===== src/rtl/fe_fifo_reader_if.sv =====
// FIFO read port and output byte stream of fe_fifo_reader.
// master: the reader side; slave: FIFO + byte consumer side.
interface fe_fifo_reader_if #(
    parameter int unsigned pTIME_WIDTH = 16,
    parameter int unsigned pDATA_WIDTH = 8
);
    logic                                 I_fifo_empty;
    logic [2+pTIME_WIDTH+pDATA_WIDTH-1:0] I_fifo_dout;
    logic                                 O_fifo_rd;
    logic [7:0]                           O_byte;
    logic                                 O_byte_valid;
    logic                                 I_byte_ready;

    modport master (
        input  I_fifo_empty, I_fifo_dout, I_byte_ready,
        output O_fifo_rd, O_byte, O_byte_valid
    );

    modport slave (
        output I_fifo_empty, I_fifo_dout, I_byte_ready,
        input  O_fifo_rd, O_byte, O_byte_valid
    );
endinterface


===== src/rtl/fe_fifo_reader.sv =====
// Front-end capture FIFO reader (cwusb_clk domain).
// Pops {cmd, time, data} entries, folds TIME entries into a saturating delta
// accumulator and serialises data entries as: header byte, optional 3-byte
// long timestamp (LSB first), data bytes (LSB first).
// Optional statistics counters: define FE_FIFO_READER_STATS_EN.
module fe_fifo_reader #(
    parameter int unsigned pTIME_WIDTH = 16,
    parameter int unsigned pDATA_WIDTH = 8,
    parameter int unsigned pACC_WIDTH  = 24,
    parameter logic [1:0]  pCMD_TIME   = 2'b10,
    parameter int unsigned pSHORT_MAX  = 31
) (
    input  logic                  cwusb_clk,
    input  logic                  reset_n,
    input  logic                  I_clear,
    fe_fifo_reader_if.master      bus,
    output logic                  O_acc_saturated,
    output logic                  O_busy
`ifdef FE_FIFO_READER_STATS_EN
    ,
    output logic [31:0]           O_event_count,
    output logic [15:0]           O_time_count
`endif
);

    localparam int unsigned TS_BYTES   = pACC_WIDTH / 8;
    localparam int unsigned DATA_BYTES = pDATA_WIDTH / 8;

    typedef enum logic [2:0] {
        ST_IDLE,
        ST_WAIT,
        ST_DECODE,
        ST_HDR,
        ST_TS,
        ST_DATA
    } state_t;

    state_t                  state;
    state_t                  state_next;

    logic [1:0]              entry_cmd;
    logic [pTIME_WIDTH-1:0]  entry_time;
    logic [pDATA_WIDTH-1:0]  entry_data;
    logic [pACC_WIDTH-1:0]   acc;
    logic [pACC_WIDTH-1:0]   delta_sr;
    logic [2:0]              byte_cnt;
    logic                    acc_sat;

    logic [pACC_WIDTH:0]     sum;
    logic [pACC_WIDTH-1:0]   sum_sat;
    logic                    sum_hit;
    logic                    is_time;
    logic                    is_short;
    logic                    last_ts;
    logic                    last_data;
    logic                    xfer;

    logic                    fifo_rd;
    logic                    byte_valid;
    logic [7:0]              byte_out;

    // Saturating sum of accumulator and the decoded entry's time field
    always_comb begin
        sum     = {1'b0, acc} + {{(pACC_WIDTH + 1 - pTIME_WIDTH){1'b0}}, entry_time};
        sum_sat = sum[pACC_WIDTH] ? '1 : sum[pACC_WIDTH-1:0];
        sum_hit = sum[pACC_WIDTH] || (&sum[pACC_WIDTH-1:0]);
    end

    assign is_time   = (entry_cmd == pCMD_TIME);
    assign is_short  = (delta_sr <= pACC_WIDTH'(pSHORT_MAX));
    assign last_ts   = (byte_cnt == 3'(TS_BYTES - 1));
    assign last_data = (byte_cnt == 3'(DATA_BYTES - 1));
    assign xfer      = byte_valid && bus.I_byte_ready;

    // Next-state and output decode; I_clear overrides every transition
    always_comb begin
        state_next = state;
        fifo_rd    = 1'b0;
        byte_valid = 1'b0;
        byte_out   = 8'h00;
        case (state)
            ST_IDLE: begin
                if (!bus.I_fifo_empty && !I_clear) begin
                    fifo_rd    = 1'b1;
                    state_next = ST_WAIT;
                end
            end
            ST_WAIT: begin
                state_next = ST_DECODE;
            end
            ST_DECODE: begin
                state_next = is_time ? ST_IDLE : ST_HDR;
            end
            ST_HDR: begin
                byte_valid = 1'b1;
                byte_out   = is_short ? {entry_cmd, 1'b0, delta_sr[4:0]}
                                      : {entry_cmd, 1'b1, 5'b00000};
                if (xfer) begin
                    state_next = is_short ? ST_DATA : ST_TS;
                end
            end
            ST_TS: begin
                byte_valid = 1'b1;
                byte_out   = delta_sr[7:0];
                if (xfer && last_ts) begin
                    state_next = ST_DATA;
                end
            end
            ST_DATA: begin
                byte_valid = 1'b1;
                byte_out   = entry_data[7:0];
                if (xfer && last_data) begin
                    state_next = ST_IDLE;
                end
            end
            default: begin
                state_next = ST_IDLE;
            end
        endcase
        if (I_clear) begin
            state_next = ST_IDLE;
        end
    end

    // State register
    always_ff @(posedge cwusb_clk or negedge reset_n) begin
        if (!reset_n) begin
            state <= ST_IDLE;
        end else begin
            state <= state_next;
        end
    end

    // Entry latch, accumulator, timestamp/data shifters and byte counter
    always_ff @(posedge cwusb_clk or negedge reset_n) begin
        if (!reset_n) begin
            entry_cmd  <= '0;
            entry_time <= '0;
            entry_data <= '0;
            acc        <= '0;
            delta_sr   <= '0;
            byte_cnt   <= '0;
            acc_sat    <= 1'b0;
        end else if (I_clear) begin
            acc      <= '0;
            byte_cnt <= '0;
            acc_sat  <= 1'b0;
        end else begin
            case (state)
                ST_WAIT: begin
                    {entry_cmd, entry_time, entry_data} <= bus.I_fifo_dout;
                end
                ST_DECODE: begin
                    if (is_time) begin
                        acc <= sum_sat;
                    end else begin
                        delta_sr <= sum_sat;
                        acc      <= '0;
                    end
                    if (sum_hit) begin
                        acc_sat <= 1'b1;
                    end
                    byte_cnt <= '0;
                end
                ST_TS: begin
                    if (xfer) begin
                        delta_sr <= delta_sr >> 8;
                        byte_cnt <= last_ts ? 3'd0 : byte_cnt + 3'd1;
                    end
                end
                ST_DATA: begin
                    if (xfer) begin
                        entry_data <= entry_data >> 8;
                        byte_cnt   <= last_data ? 3'd0 : byte_cnt + 3'd1;
                    end
                end
                default: begin
                end
            endcase
        end
    end

`ifdef FE_FIFO_READER_STATS_EN
    // Saturating counters of completed data events and decoded TIME entries
    always_ff @(posedge cwusb_clk or negedge reset_n) begin
        if (!reset_n) begin
            O_event_count <= '0;
            O_time_count  <= '0;
        end else if (I_clear) begin
            O_event_count <= '0;
            O_time_count  <= '0;
        end else begin
            if (state == ST_DECODE && is_time && O_time_count != '1) begin
                O_time_count <= O_time_count + 16'd1;
            end
            if (state == ST_DATA && xfer && last_data && O_event_count != '1) begin
                O_event_count <= O_event_count + 32'd1;
            end
        end
    end
`endif

    assign bus.O_fifo_rd    = fifo_rd;
    assign bus.O_byte_valid = byte_valid;
    assign bus.O_byte       = byte_out;
    assign O_acc_saturated  = acc_sat;
    assign O_busy           = (state != ST_IDLE);

endmodule


===== src/flat_wrapper.sv =====
// flat-port wrapper written by rule: the top's interface ports become plain ports
module fe_fifo_reader_flat 
#(
    parameter int unsigned pTIME_WIDTH = 16,
    parameter int unsigned pDATA_WIDTH = 8,
    parameter int unsigned pACC_WIDTH  = 24,
    parameter logic [1:0]  pCMD_TIME   = 2'b10,
    parameter int unsigned pSHORT_MAX  = 31
)
  (cwusb_clk, reset_n, I_clear, O_acc_saturated, O_busy, bus_I_fifo_empty, bus_I_fifo_dout, bus_I_byte_ready, bus_O_fifo_rd, bus_O_byte, bus_O_byte_valid);
  fe_fifo_reader_if #(.pTIME_WIDTH(pTIME_WIDTH), .pDATA_WIDTH(pDATA_WIDTH)) bus_i ();
  input  logic cwusb_clk;
  input  logic reset_n;
  input  logic I_clear;
  output logic O_acc_saturated;
  output logic O_busy;
  input wire logic [$bits(bus_i.I_fifo_empty)-1:0] bus_I_fifo_empty;
  input wire logic [$bits(bus_i.I_fifo_dout)-1:0] bus_I_fifo_dout;
  input wire logic [$bits(bus_i.I_byte_ready)-1:0] bus_I_byte_ready;
  output wire logic [$bits(bus_i.O_fifo_rd)-1:0] bus_O_fifo_rd;
  output wire logic [$bits(bus_i.O_byte)-1:0] bus_O_byte;
  output wire logic [$bits(bus_i.O_byte_valid)-1:0] bus_O_byte_valid;
  assign bus_i.I_fifo_empty = bus_I_fifo_empty;
  assign bus_i.I_fifo_dout = bus_I_fifo_dout;
  assign bus_i.I_byte_ready = bus_I_byte_ready;
  assign bus_O_fifo_rd = bus_i.O_fifo_rd;
  assign bus_O_byte = bus_i.O_byte;
  assign bus_O_byte_valid = bus_i.O_byte_valid;
  fe_fifo_reader #(.pTIME_WIDTH(pTIME_WIDTH), .pDATA_WIDTH(pDATA_WIDTH), .pACC_WIDTH(pACC_WIDTH), .pCMD_TIME(pCMD_TIME), .pSHORT_MAX(pSHORT_MAX)) u_core (.cwusb_clk(cwusb_clk), .reset_n(reset_n), .I_clear(I_clear), .bus(bus_i), .O_acc_saturated(O_acc_saturated), .O_busy(O_busy));
endmodule

===== config.mk =====
export PLATFORM = ihp-sg13g2
export DESIGN_NAME = fe_fifo_reader_flat
export DESIGN_NICKNAME = d
export VERILOG_FILES = /design/src/rtl/fe_fifo_reader_if.sv /design/src/rtl/fe_fifo_reader.sv /design/src/flat_wrapper.sv
export SDC_FILE = /design/constraint.sdc
export NUM_CORES = 1
export LEC_CHECK = 0
export ABC_AREA = 1
export BUFFER_PORTS_ARGS = -buffer_cell sg13g2_buf_2
export CORE_MARGIN = 25
export CORE_UTILIZATION = 54
export DETAILED_ROUTE_END_ITERATION = 8
export PLACE_DENSITY = 0.78
export SLEW_MARGIN = 25
export SYNTH_ARGS = -nofsm -noshare
export SYNTH_HDL_FRONTEND = slang
export SYNTH_SLANG_ARGS = --single-unit

===== constraint.sdc =====
create_clock -name cwusb_clk -period 2.2 [get_ports cwusb_clk]
set_clock_uncertainty 0.15 [all_clocks]
set_input_delay 0.44 -clock cwusb_clk [delete_from_list [all_inputs] [get_ports cwusb_clk]]
set_output_delay 0.44 -clock cwusb_clk [all_outputs]
set_load 0.005 [all_outputs]

==> flow_metrics.env, run 1 <==
export IMPL_dr_pass1_iters=4
export IMPL_grt_overflow=0
export IMPL_port_buffer_count=42
export IMPL_drt_iter0_drc=324
export IMPL_avgSynthCellArea_um2=14.0
export IMPL_synth_cells=593
export IMPL_synth_compound_area_share=0.138
export IMPL_cp_endpoint="u_core.O_acc_saturated"
export IMPL_worst_slack_ns=-0.189
export IMPL_clock_latency_ns=0.34
export IMPL_cp_slowest_stage_delay_ns=0.19
export IMPL_metal3_length_um=7150
export IMPL_syn_nets=624
export IMPL_arrival_ns=2.45
export IMPL_total_power_w=0.00533
export IMPL_coreArea_mm2=0.0149
export IMPL_ys_types=28
export IMPL_synthesis_area_mm2=0.00829
export IMPL_antennaDiodeCount=0
export IMPL_cts_buffers=17
export IMPL_end_kind="flop"
export IMPL_max_freq_mhz=419
export IMPL_finalHoldViolCount=0
export IMPL_clkTransAtPathRegs_ns=0.04
export IMPL_hold_buffers=0
export IMPL_final_max_slew_violation_count=0
export IMPL_cts_sinks=81
export IMPL_r2r_end="u_core.O_acc_saturated"
export IMPL_synth_xor_area_share=0.0315
export IMPL_seq_area_frac_synth=0.479
export IMPL_p_leak_nw=361
export IMPL_cts_root_buf="buf_4"
export IMPL_synth_comb_area_leader="simple AND/OR/NAND/NOR gates"
export IMPL_drive_gt1_frac=0.197
export IMPL_power_density_mw_per_mm2=528
export IMPL_rsz0062_at_grt="true"
export IMPL_layout_common_cells="inv_1 (107), buf_1 (98), o21ai_1 (91)"
export IMPL_period_share=1.09
export IMPL_ir_drop_mv=9.96
export IMPL_place_hpwl_um=12700
export IMPL_antenna_found_initial=0
export IMPL_cts_tree="built"
export IMPL_route_detailed_drc=0
export IMPL_status="complete, but fails checks"
export IMPL_synth_simple_gate_area_frac=0.232
export IMPL_layout_commonest_cell="inv_1"
export IMPL_period_minus_slack_ns=2.39
export IMPL_num_rows=32
export IMPL_ff2ff_path_depth=31
export IMPL_die_h_um=174
export IMPL_clockBufferDepth=2
export IMPL_htree_num_levels=4
export IMPL_wl_metal4_um=928
export IMPL_grt_max_degree=17
export IMPL_vias=4373
export IMPL_worstPathRequired_ns=2.26
export IMPL_cp_startpoint="u_core.acc[1]"
export IMPL_whs_ns=0.121
export IMPL_grt_usage=0.0752
export IMPL_grt_pass1_vias=4304
export IMPL_synth_mux_area_frac=0.0350
export IMPL_maxSlewHeadroom=0.845
export IMPL_grt_pass1_wl_um=26700
export IMPL_setup_violations=47
export IMPL_r2r_start="u_core.acc[1]"
export IMPL_drv_fanout=1
export IMPL_routedLengthmetal2_um=8900
export IMPL_io_pins=43
export IMPL_timing_worst_setup_path_type="flop to flop"
export IMPL_ant_nets=0
export IMPL_routed_top_layer="Metal4"
export IMPL_fp_dieW_um=174
export IMPL_synth_warnings=1
export IMPL_num_tap_cells=0
export IMPL_start_util=0.555
export IMPL_cp_start_kind="flop"
export IMPL_crit_top_cell="nand2_2"
export IMPL_violations="fanout limit, setup timing"
export IMPL_rrSetupSlack_ns=-0.19
export IMPL_tightest_slew_ns=0.389
export IMPL_hold_class="input port to flop"
export IMPL_critical_path_slowest_cell="dfrbpq_2"
export IMPL_nets=770
export IMPL_drv_cap=0
export IMPL_via_per_inst=5.82
export IMPL_syn2layout_area_growth_pct=21.9
export IMPL_dieArea_mm2=0.0302
export IMPL_gp_congestion=0.514
export IMPL_tns_ns=-6.38
export IMPL_wirelength_um=17000
export IMPL_critPathMaxFanout=3
export IMPL_detail_route_wl_per_cell_um=22.6
export IMPL_synth_seq_cells=81
cells by family after synthesis:
family | count (synthesis)
buf+inv | 118
simple gates | 235
xor+xnor | 18
mux | 16
flops | 81
compound gates | 125
state kept, by name (all words and copies together) (netlist names):
| register | flops |
|---|---|
| u_core.entry_cmd | 2 |
| u_core.delta_sr | 24 |
| u_core.acc | 24 |
| u_core.O_acc_saturated | 1 |
| u_core.byte_cnt | 3 |
| u_core.entry_data | 8 |
| u_core.state | 3 |
| u_core.entry_time | 16 |
layout make-up:
| class | instances | area [um^2] |
|---|---|---|
| Clock inverter | 15 | 81.6 |
| Fill cell | 747 | 4820 |
| Sequential cell | 81 | 3980 |
| Timing Repair Buffer | 147 | 1260 |
| Inverter | 98 | 544 |
| Multi-Input combinational cell | 394 | 3840 |
| Clock buffer | 17 | 392 |
metal layers:
layer   GRT usage  vias to the layer above
Metal4    0.00304                        0
Metal2      0.192                     1943
Metal1          -                     2274
Metal5          0                        -
Metal3      0.115                      156
worst min path at each step:
| stage | slack (ns) | end | cells after the start | from |
|---|---|---|---|---|
| after floorplan | 0.12 | u_core.delta_sr[21] | 2 | u_core.delta_sr[21] |
| after global placement | 0.14 | u_core.delta_sr[21] | 2 | u_core.delta_sr[21] |
| after detailed placement | 0.14 | u_core.delta_sr[2] | 2 | u_core.delta_sr[2] |
| after CTS | 0.09 | u_core.O_acc_saturated | 2 | I_clear |
| after global routing | 0.08 | u_core.entry_time[6] | 3 | bus_I_fifo_dout[14] |
| final | 0.12 | u_core.O_acc_saturated | 2 | I_clear |
what timing repair did:
item / in CTS / in global routing
setup buffers: 27 / 11
pin swaps: 22 / 19
gates resized for setup: 38 / 34
endpoints found under the setup margin: 54 / 54
gates cloned: 0 / 0
endpoints found under the hold margin: 0 / 0
through the flow:
stage	util	worst slack, ns	std cells	cell area [um^2]
after floorplan	-	0.0545	593	8290
after global placement	0.605	-0.0512	686	9030
after detailed placement	0.605	-0.180	686	9030
after CTS	0.664	-0.116	743	9910
after global routing	0.677	-0.397	752	10100
final	0.677	-0.189	752	10100
worst max-delay path, delay by kind of cell (launching register included):
family | cells | cell delay, ns
compound gates | 2 | 0.17
simple gates | 23 | 1.37
buf+inv | 6 | 0.38
flops | 1 | 0.19
synthesized netlist by cell type (all sizes together):
| master | count | share of area |
|---|---|---|
| dfrbpq | 81 | 0.48 |
| nor2 | 45 | 0.040 |
| nor2b | 4 | 0.0044 |
| xor2 | 7 | 0.012 |
| or2 | 1 | 0.0011 |
| inv | 98 | 0.065 |
| nor4 | 5 | 0.0066 |
| a22oi | 3 | 0.0039 |
| o21ai | 91 | 0.10 |
| xnor2 | 11 | 0.019 |
| and3 | 1 | 0.0015 |
| nand3b | 1 | 0.0015 |
| nand2b | 16 | 0.020 |
| and2 | 2 | 0.0022 |
| a21oi | 31 | 0.035 |
| nand2 | 120 | 0.11 |
| nand3 | 27 | 0.030 |
| mux2 | 16 | 0.035 |
| nand4 | 6 | 0.0079 |
| nor3 | 7 | 0.0077 |
| buf | 20 | 0.019 |
power by group:
| part | internal, W | switching (W) |
|---|---|---|
| registers | 0.00268 | 0.000210 |
| logic | 0.000608 | 0.000858 |
| clock network | 0.000569 | 0.000409 |
| total | 0.00386 | 0.00148 |
(Power assumes the default switching activity.)
==> run 2, diff against run 1 <==
CORE_UTILIZATION = 64   (was 54)
PLACE_DENSITY = 0.87   (was 0.78)
clock period = 3.1 ns   (was 2.2 ns; I/O delays follow)
==> flow_metrics.env, run 2 (synthesis results as in run 1) <==
export IMPL_status="complete, but fails checks"
export IMPL_violations="fanout limit"
export IMPL_top_regs="u_core.acc: 24 flops, u_core.delta_sr: 24 flops, u_core.entry_time: 16 flops"
export IMPL_coreArea_mm2=0.0124
export IMPL_timing_worst_setup_path_type="flop to flop"
export IMPL_port_buffer_count=42
export IMPL_period_minus_slack_ns=2.75
export IMPL_p_sw_w=0.000979
export IMPL_route_detailed_drc=0
export IMPL_start_util=0.667
export IMPL_detail_route_wl_per_cell_um=22.6
export IMPL_tns_ns=0
export IMPL_layout_common_cells="inv_1 (112), nand2_1 (110), o21ai_1 (91)"
export IMPL_cp_start_kind="flop"
export IMPL_antennaDiodeCount=0
export IMPL_drv_cap=0
export IMPL_ctsResizeCount=0
export IMPL_num_tap_cells=0
export IMPL_end_kind="flop"
export IMPL_max_freq_mhz=363
export IMPL_fin_area_mm2=0.00926
export IMPL_wirelength_um=15500
export IMPL_dieArea_mm2=0.0268
export IMPL_antenna_found_initial=0
export IMPL_drive_gt1_frac=0.112
export IMPL_period_share=0.887
export IMPL_crit_top_cell="nand2_2"
export IMPL_drt_iter0_drc=365
export IMPL_switching_share=0.268
export IMPL_combPwrFrac=0.254
export IMPL_gp_congestion=0.530
export IMPL_clock_latency_ns=0.33
export IMPL_nets=704
export IMPL_dr_pass1_iters=5
export IMPL_grt_pass1_vias=4049
export IMPL_cts_buffers=17
export IMPL_htree_num_levels=4
export IMPL_grt_overflow=0
export IMPL_ant_nets=0
export IMPL_grt_usage=0.0819
export IMPL_die_h_um=164
export IMPL_cts_root_buf="buf_4"
export IMPL_worstPathRequired_ns=3.14
export IMPL_hold_buffers=0
export IMPL_final_max_slew_violation_count=0
export IMPL_critical_path_slowest_cell="nand3_1"
export IMPL_grt_max_degree=17
export IMPL_num_rows=29
export IMPL_placed_cell_area_mm2=0.00879
export IMPL_place_hpwl_um=12300
export IMPL_clockBufferDepth=2
export IMPL_grt_pass1_wl_um=25300
export IMPL_p_int_w=0.00267
export IMPL_via_per_inst=6.00
export IMPL_cp_slowest_stage_delay_ns=0.30
export IMPL_tightest_slew_ns=0.367
export IMPL_cts_tree="built"
export IMPL_maxSlewHeadroom=0.854
export IMPL_io_pins=43
export IMPL_pwr_share_seq=0.558
export IMPL_ir_drop_mv=7.05
export IMPL_clkPwrFrac=0.188
export IMPL_arrival_ns=2.79
export IMPL_layout_commonest_cell="inv_1"
export IMPL_setup_violations=0
export IMPL_whs_ns=0.143
export IMPL_finalHoldViolCount=0
export IMPL_syn2layout_area_growth_pct=11.8
export IMPL_p_leak_nw=255
export IMPL_fp_dieW_um=164
export IMPL_clkTransAtPathRegs_ns=0.04
export IMPL_nFillCells=542
export IMPL_power_density_mw_per_mm2=394
export IMPL_rsz0062_at_grt="false"
export IMPL_postCtsSetupRepairBufs=0
export IMPL_vias=4117
export IMPL_final_util=0.746
export IMPL_cts_sinks=81
export IMPL_critPathMaxFanout=8
export IMPL_hold_class="flop to flop"
export IMPL_drv_fanout=1
run 2: cell count changes in the layout (fill, tap and decap cells not counted), sizes merged:
cell	change
buf	-66
run 2: final cells by class:
class / instances / area (um^2) / area share
clock inverter: 15 / 81.6 / 0.00881
timing repair buffer: 81 / 664 / 0.0717
inverter: 98 / 535 / 0.0578
multi-input combinational: 394 / 3620 / 0.391
clock buffer: 17 / 392 / 0.0423
sequential: 81 / 3970 / 0.428
run 2: final timing paths:
| path | from | slack (ns) | to | depth (start not counted) |
|---|---|---|---|---|
| max | u_core.acc[0] | 0.35 | u_core.delta_sr[9] | 25 |
| min reg2reg | u_core.O_acc_saturated | 0.14 | u_core.O_acc_saturated | 2 |
| max reg2reg | u_core.acc[0] | 0.35 | u_core.delta_sr[9] | 25 |
| min in group asynchronous | reset_n | 0.57 | u_core.delta_sr[7] | 2 |
| min | u_core.O_acc_saturated | 0.14 | u_core.O_acc_saturated | 2 |
| max in group asynchronous | reset_n | 1.74 | u_core.acc[20] | 4 |
run 2: power groups by stage:
stage	clock network, W	registers [W]	logic (W)
2_1_floorplan	0	0.00200	0.000677
3_5_place_dp	0	0.00205	0.000907
5_1_grt	0.000744	0.00207	0.00103
4_1_cts	0.000695	0.00204	0.000921
3_3_place_gp	0	0.00204	0.000868
6_report	0.000687	0.00204	0.000927
run 2: per-layer routing:
metal,routed length (um),GRT usage,vias to the layer above,part of all wire
Metal1,-,-,2133,-
Metal2,7990,0.213,1802,0.51
Metal3,6590,0.122,177,0.42
Metal4,904,0.00307,5,0.058
Metal5,29,0,-,0.0019
run 2: through the flow:
step | std cells | worst slack, ns | total power [W]
after global routing | 686 | 0.0720 | 0.00385
final | 686 | 0.349 | 0.00365
after CTS | 686 | 0.369 | 0.00366
after floorplan | 593 | 0.954 | 0.00268
after global placement | 654 | 0.546 | 0.00290
after detailed placement | 654 | 0.398 | 0.00296
run 2: critical path: cells and delay by family, from the launching register on:
family,cells,cell delay [ns]
AND/OR/NAND/NOR,21,1.77
flip-flops,1,0.22
AO/OA/AOI/OAI,3,0.30
buffers and inverters,1,0.18
==> run 3, diff against run 2 <==
ABC_AREA = default   (was 1)
CORE_UTILIZATION = 65   (was 64)
==> flow_metrics.env, run 3 <==
export IMPL_clockBufferDepth=2
export IMPL_cts_tree="built"
export IMPL_drv_fanout=1
export IMPL_violations="fanout limit"
export IMPL_cts_buffers=17
export IMPL_avgSynthCellArea_um2=14.9
export IMPL_hold_buffers=0
export IMPL_ys_types=37
export IMPL_htree_num_levels=4
export IMPL_cp_slowest_stage_delay_ns=0.30
export IMPL_cts_sinks=81
export IMPL_yosys_area_top_type="dfrbpq_1"
export IMPL_period_share=0.785
export IMPL_crit_top_cell="nor4_1"
export IMPL_seq_area_frac_synth=0.425
export IMPL_hold_class="flop to flop"
export IMPL_via_per_inst=6.81
export IMPL_syn_nets=656
export IMPL_antennaDiodeCount=0
export IMPL_cp_start_kind="flop"
export IMPL_ctsResizeCount=0
export IMPL_timing_worst_setup_path_type="flop to output port"
export IMPL_finalHoldViolCount=0
export IMPL_p_leak_nw=309
export IMPL_vias=4688
export IMPL_route_detailed_drc=0
export IMPL_final_util=0.715
export IMPL_place_ws_ns=0.969
export IMPL_clkTransAtPathRegs_ns=0.03
export IMPL_multi_input_area_mm2=0.00466
export IMPL_layout_common_cells="o21ai_1 (94), dfrbpq_1 (81), nand2_1 (59)"
export IMPL_io_pins=43
export IMPL_rsz0062_at_grt="false"
export IMPL_layout_commonest_cell="o21ai_1"
export IMPL_num_tap_cells=0
export IMPL_tns_ns=0
export IMPL_max_freq_mhz=411
export IMPL_die_h_um=170
export IMPL_postCtsSetupRepairBufs=0
export IMPL_nFillCells=633
export IMPL_synth_warnings=1
export IMPL_arrival_ns=1.66
export IMPL_antenna_found_initial=0
export IMPL_start_util=0.669
export IMPL_dieArea_mm2=0.0288
export IMPL_num_rows=31
export IMPL_end_kind="output port"
export IMPL_path_cells="nor4_1 -> nand4_1 -> nor4_1 -> a21o_1 -> a22oi_1 -> inv_1 -> buf_2"
export IMPL_fp_dieW_um=170
export IMPL_grt_pass1_vias=4609
export IMPL_grt_overflow=0
export IMPL_synth_cells=625
export IMPL_ant_nets=0
export IMPL_worstPathRequired_ns=2.33
export IMPL_worst_slack_ns=0.668
export IMPL_cts_root_buf="buf_4"
export IMPL_coreArea_mm2=0.0139
export IMPL_gp_congestion=0.521
export IMPL_nets=706
export IMPL_register_area_mm2=0.00397
export IMPL_final_max_slew_violation_count=0
export IMPL_dr_pass1_iters=5
export IMPL_ir_drop_mv=4.76
export IMPL_drt_iter0_drc=380
export IMPL_whs_ns=0.146
export IMPL_grt_usage=0.0862
export IMPL_synth_common_cells="o21ai_1 (94), dfrbpq_1 (81), nand2_1 (59)"
export IMPL_yosysMostFrequentCell="o21ai_1"
export IMPL_synthesis_area_mm2=0.00933
export IMPL_tightest_slew_ns=0.431
export IMPL_critical_path_slowest_cell="nor4_1"
export IMPL_place_hpwl_um=13500
export IMPL_clock_latency_ns=0.34
export IMPL_maxSlewHeadroom=0.828
export IMPL_wirelength_um=17800
export IMPL_period_minus_slack_ns=2.43
export IMPL_ys_flop_type="dfrbpq_1"
export IMPL_grt_max_degree=17
export IMPL_critPathMaxFanout=5
export IMPL_synth_seq_cells=81
export IMPL_drv_cap=0
export IMPL_top_regs="u_core.acc: 24 flops, u_core.delta_sr: 24 flops, u_core.entry_time: 16 flops"
export IMPL_syn2layout_area_growth_pct=6.98
export IMPL_drive_gt1_frac=0.102
export IMPL_grt_pass1_wl_um=28900
export IMPL_port_buffer_count=42
export IMPL_yosys_area_top_type_share=0.425
export IMPL_setup_violations=0
export IMPL_synthTopCellsByArea="dfrbpq_1 (43%), o21ai_1 (9.1%), nand2_1 (4.6%)"
export IMPL_status="complete, but fails checks"
export IMPL_power_density_mw_per_mm2=378
export IMPL_detail_route_wl_per_cell_um=25.8
run 3: cell count changes in the layout (fill, tap and decap cells not counted), sizes merged, moves of 9 or more:
| cell | previous run | this run |
|---|---|---|
| nor3 | 7 | 23 |
| inv | 113 | 52 |
| and2 | 2 | 16 |
| nor4 | 5 | 14 |
| and3 | 1 | 10 |
| nand2b | 16 | 6 |
| a22oi | 3 | 18 |
| or2 | 1 | 12 |
| a21o | 0 | 19 |
| xor2 | 7 | 21 |
| nand2 | 120 | 59 |
run 3: critical path, delay by kind of cell (launching register included):
kind,cells,cell delay [ns]
flip-flops,1,0.20
AND/OR/NAND/NOR,3,0.64
AO/OA/AOI/OAI,2,0.36
buffers and inverters,2,0.13
run 3: report_power, final:
group,internal [W],switching [W]
Clock,0.000404,0.000290
Combinational,0.000452,0.000567
Sequential,0.00185,0.000209
Total,0.00270,0.00107
run 3: final timing paths:
check / start / endpoint / slack [ns] / depth (start not counted)
max: u_core.delta_sr[6] / bus_O_byte[3] / 0.67 / 7
min: u_core.delta_sr[1] / u_core.delta_sr[1] / 0.15 / 2
max reg2reg: u_core.entry_time[1] / u_core.delta_sr[14] / 0.91 / 9
min reg2reg: u_core.delta_sr[1] / u_core.delta_sr[1] / 0.15 / 2
max in group asynchronous: reset_n / u_core.delta_sr[1] / 1.68 / 4
min in group asynchronous: reset_n / u_core.delta_sr[23] / 0.35 / 1
run 3: per-layer routing:
layer,part of all wire,track usage,routed length [um]
Metal2,0.52,0.225,9230
Metal3,0.42,0.127,7470
Metal4,0.059,0.00439,1050
Metal5,0,0,0
run 3: logic make-up after synthesis:
kind of cell,count (synthesis),synth area share
XOR/XNOR,34,0.0529
AO/OA/AOI/OAI,168,0.180
AND/OR/NAND/NOR,230,0.220
multiplexers,24,0.0471
flip-flops,81,0.425
buffers and inverters,88,0.0747
run 3: layout make-up:
type                    instances  share of cell area
clock buffers                  17              0.0393
clock inverters                15             0.00818
inverters                      37              0.0204
multi-input cells             456               0.467
flip-flops and latches         81               0.398
repair buffers                 82              0.0673
run 3: metrics by stage:
| step | cells | cell area (um^2) | total power, W |
|---|---|---|---|
| after global placement | 656 | 9510 | 0.00301 |
| after floorplan | 625 | 9330 | 0.00282 |
| after CTS | 688 | 9980 | 0.00376 |
| final | 688 | 9980 | 0.00377 |
| after detailed placement | 656 | 9510 | 0.00306 |
| after global routing | 688 | 9980 | 0.00397 |
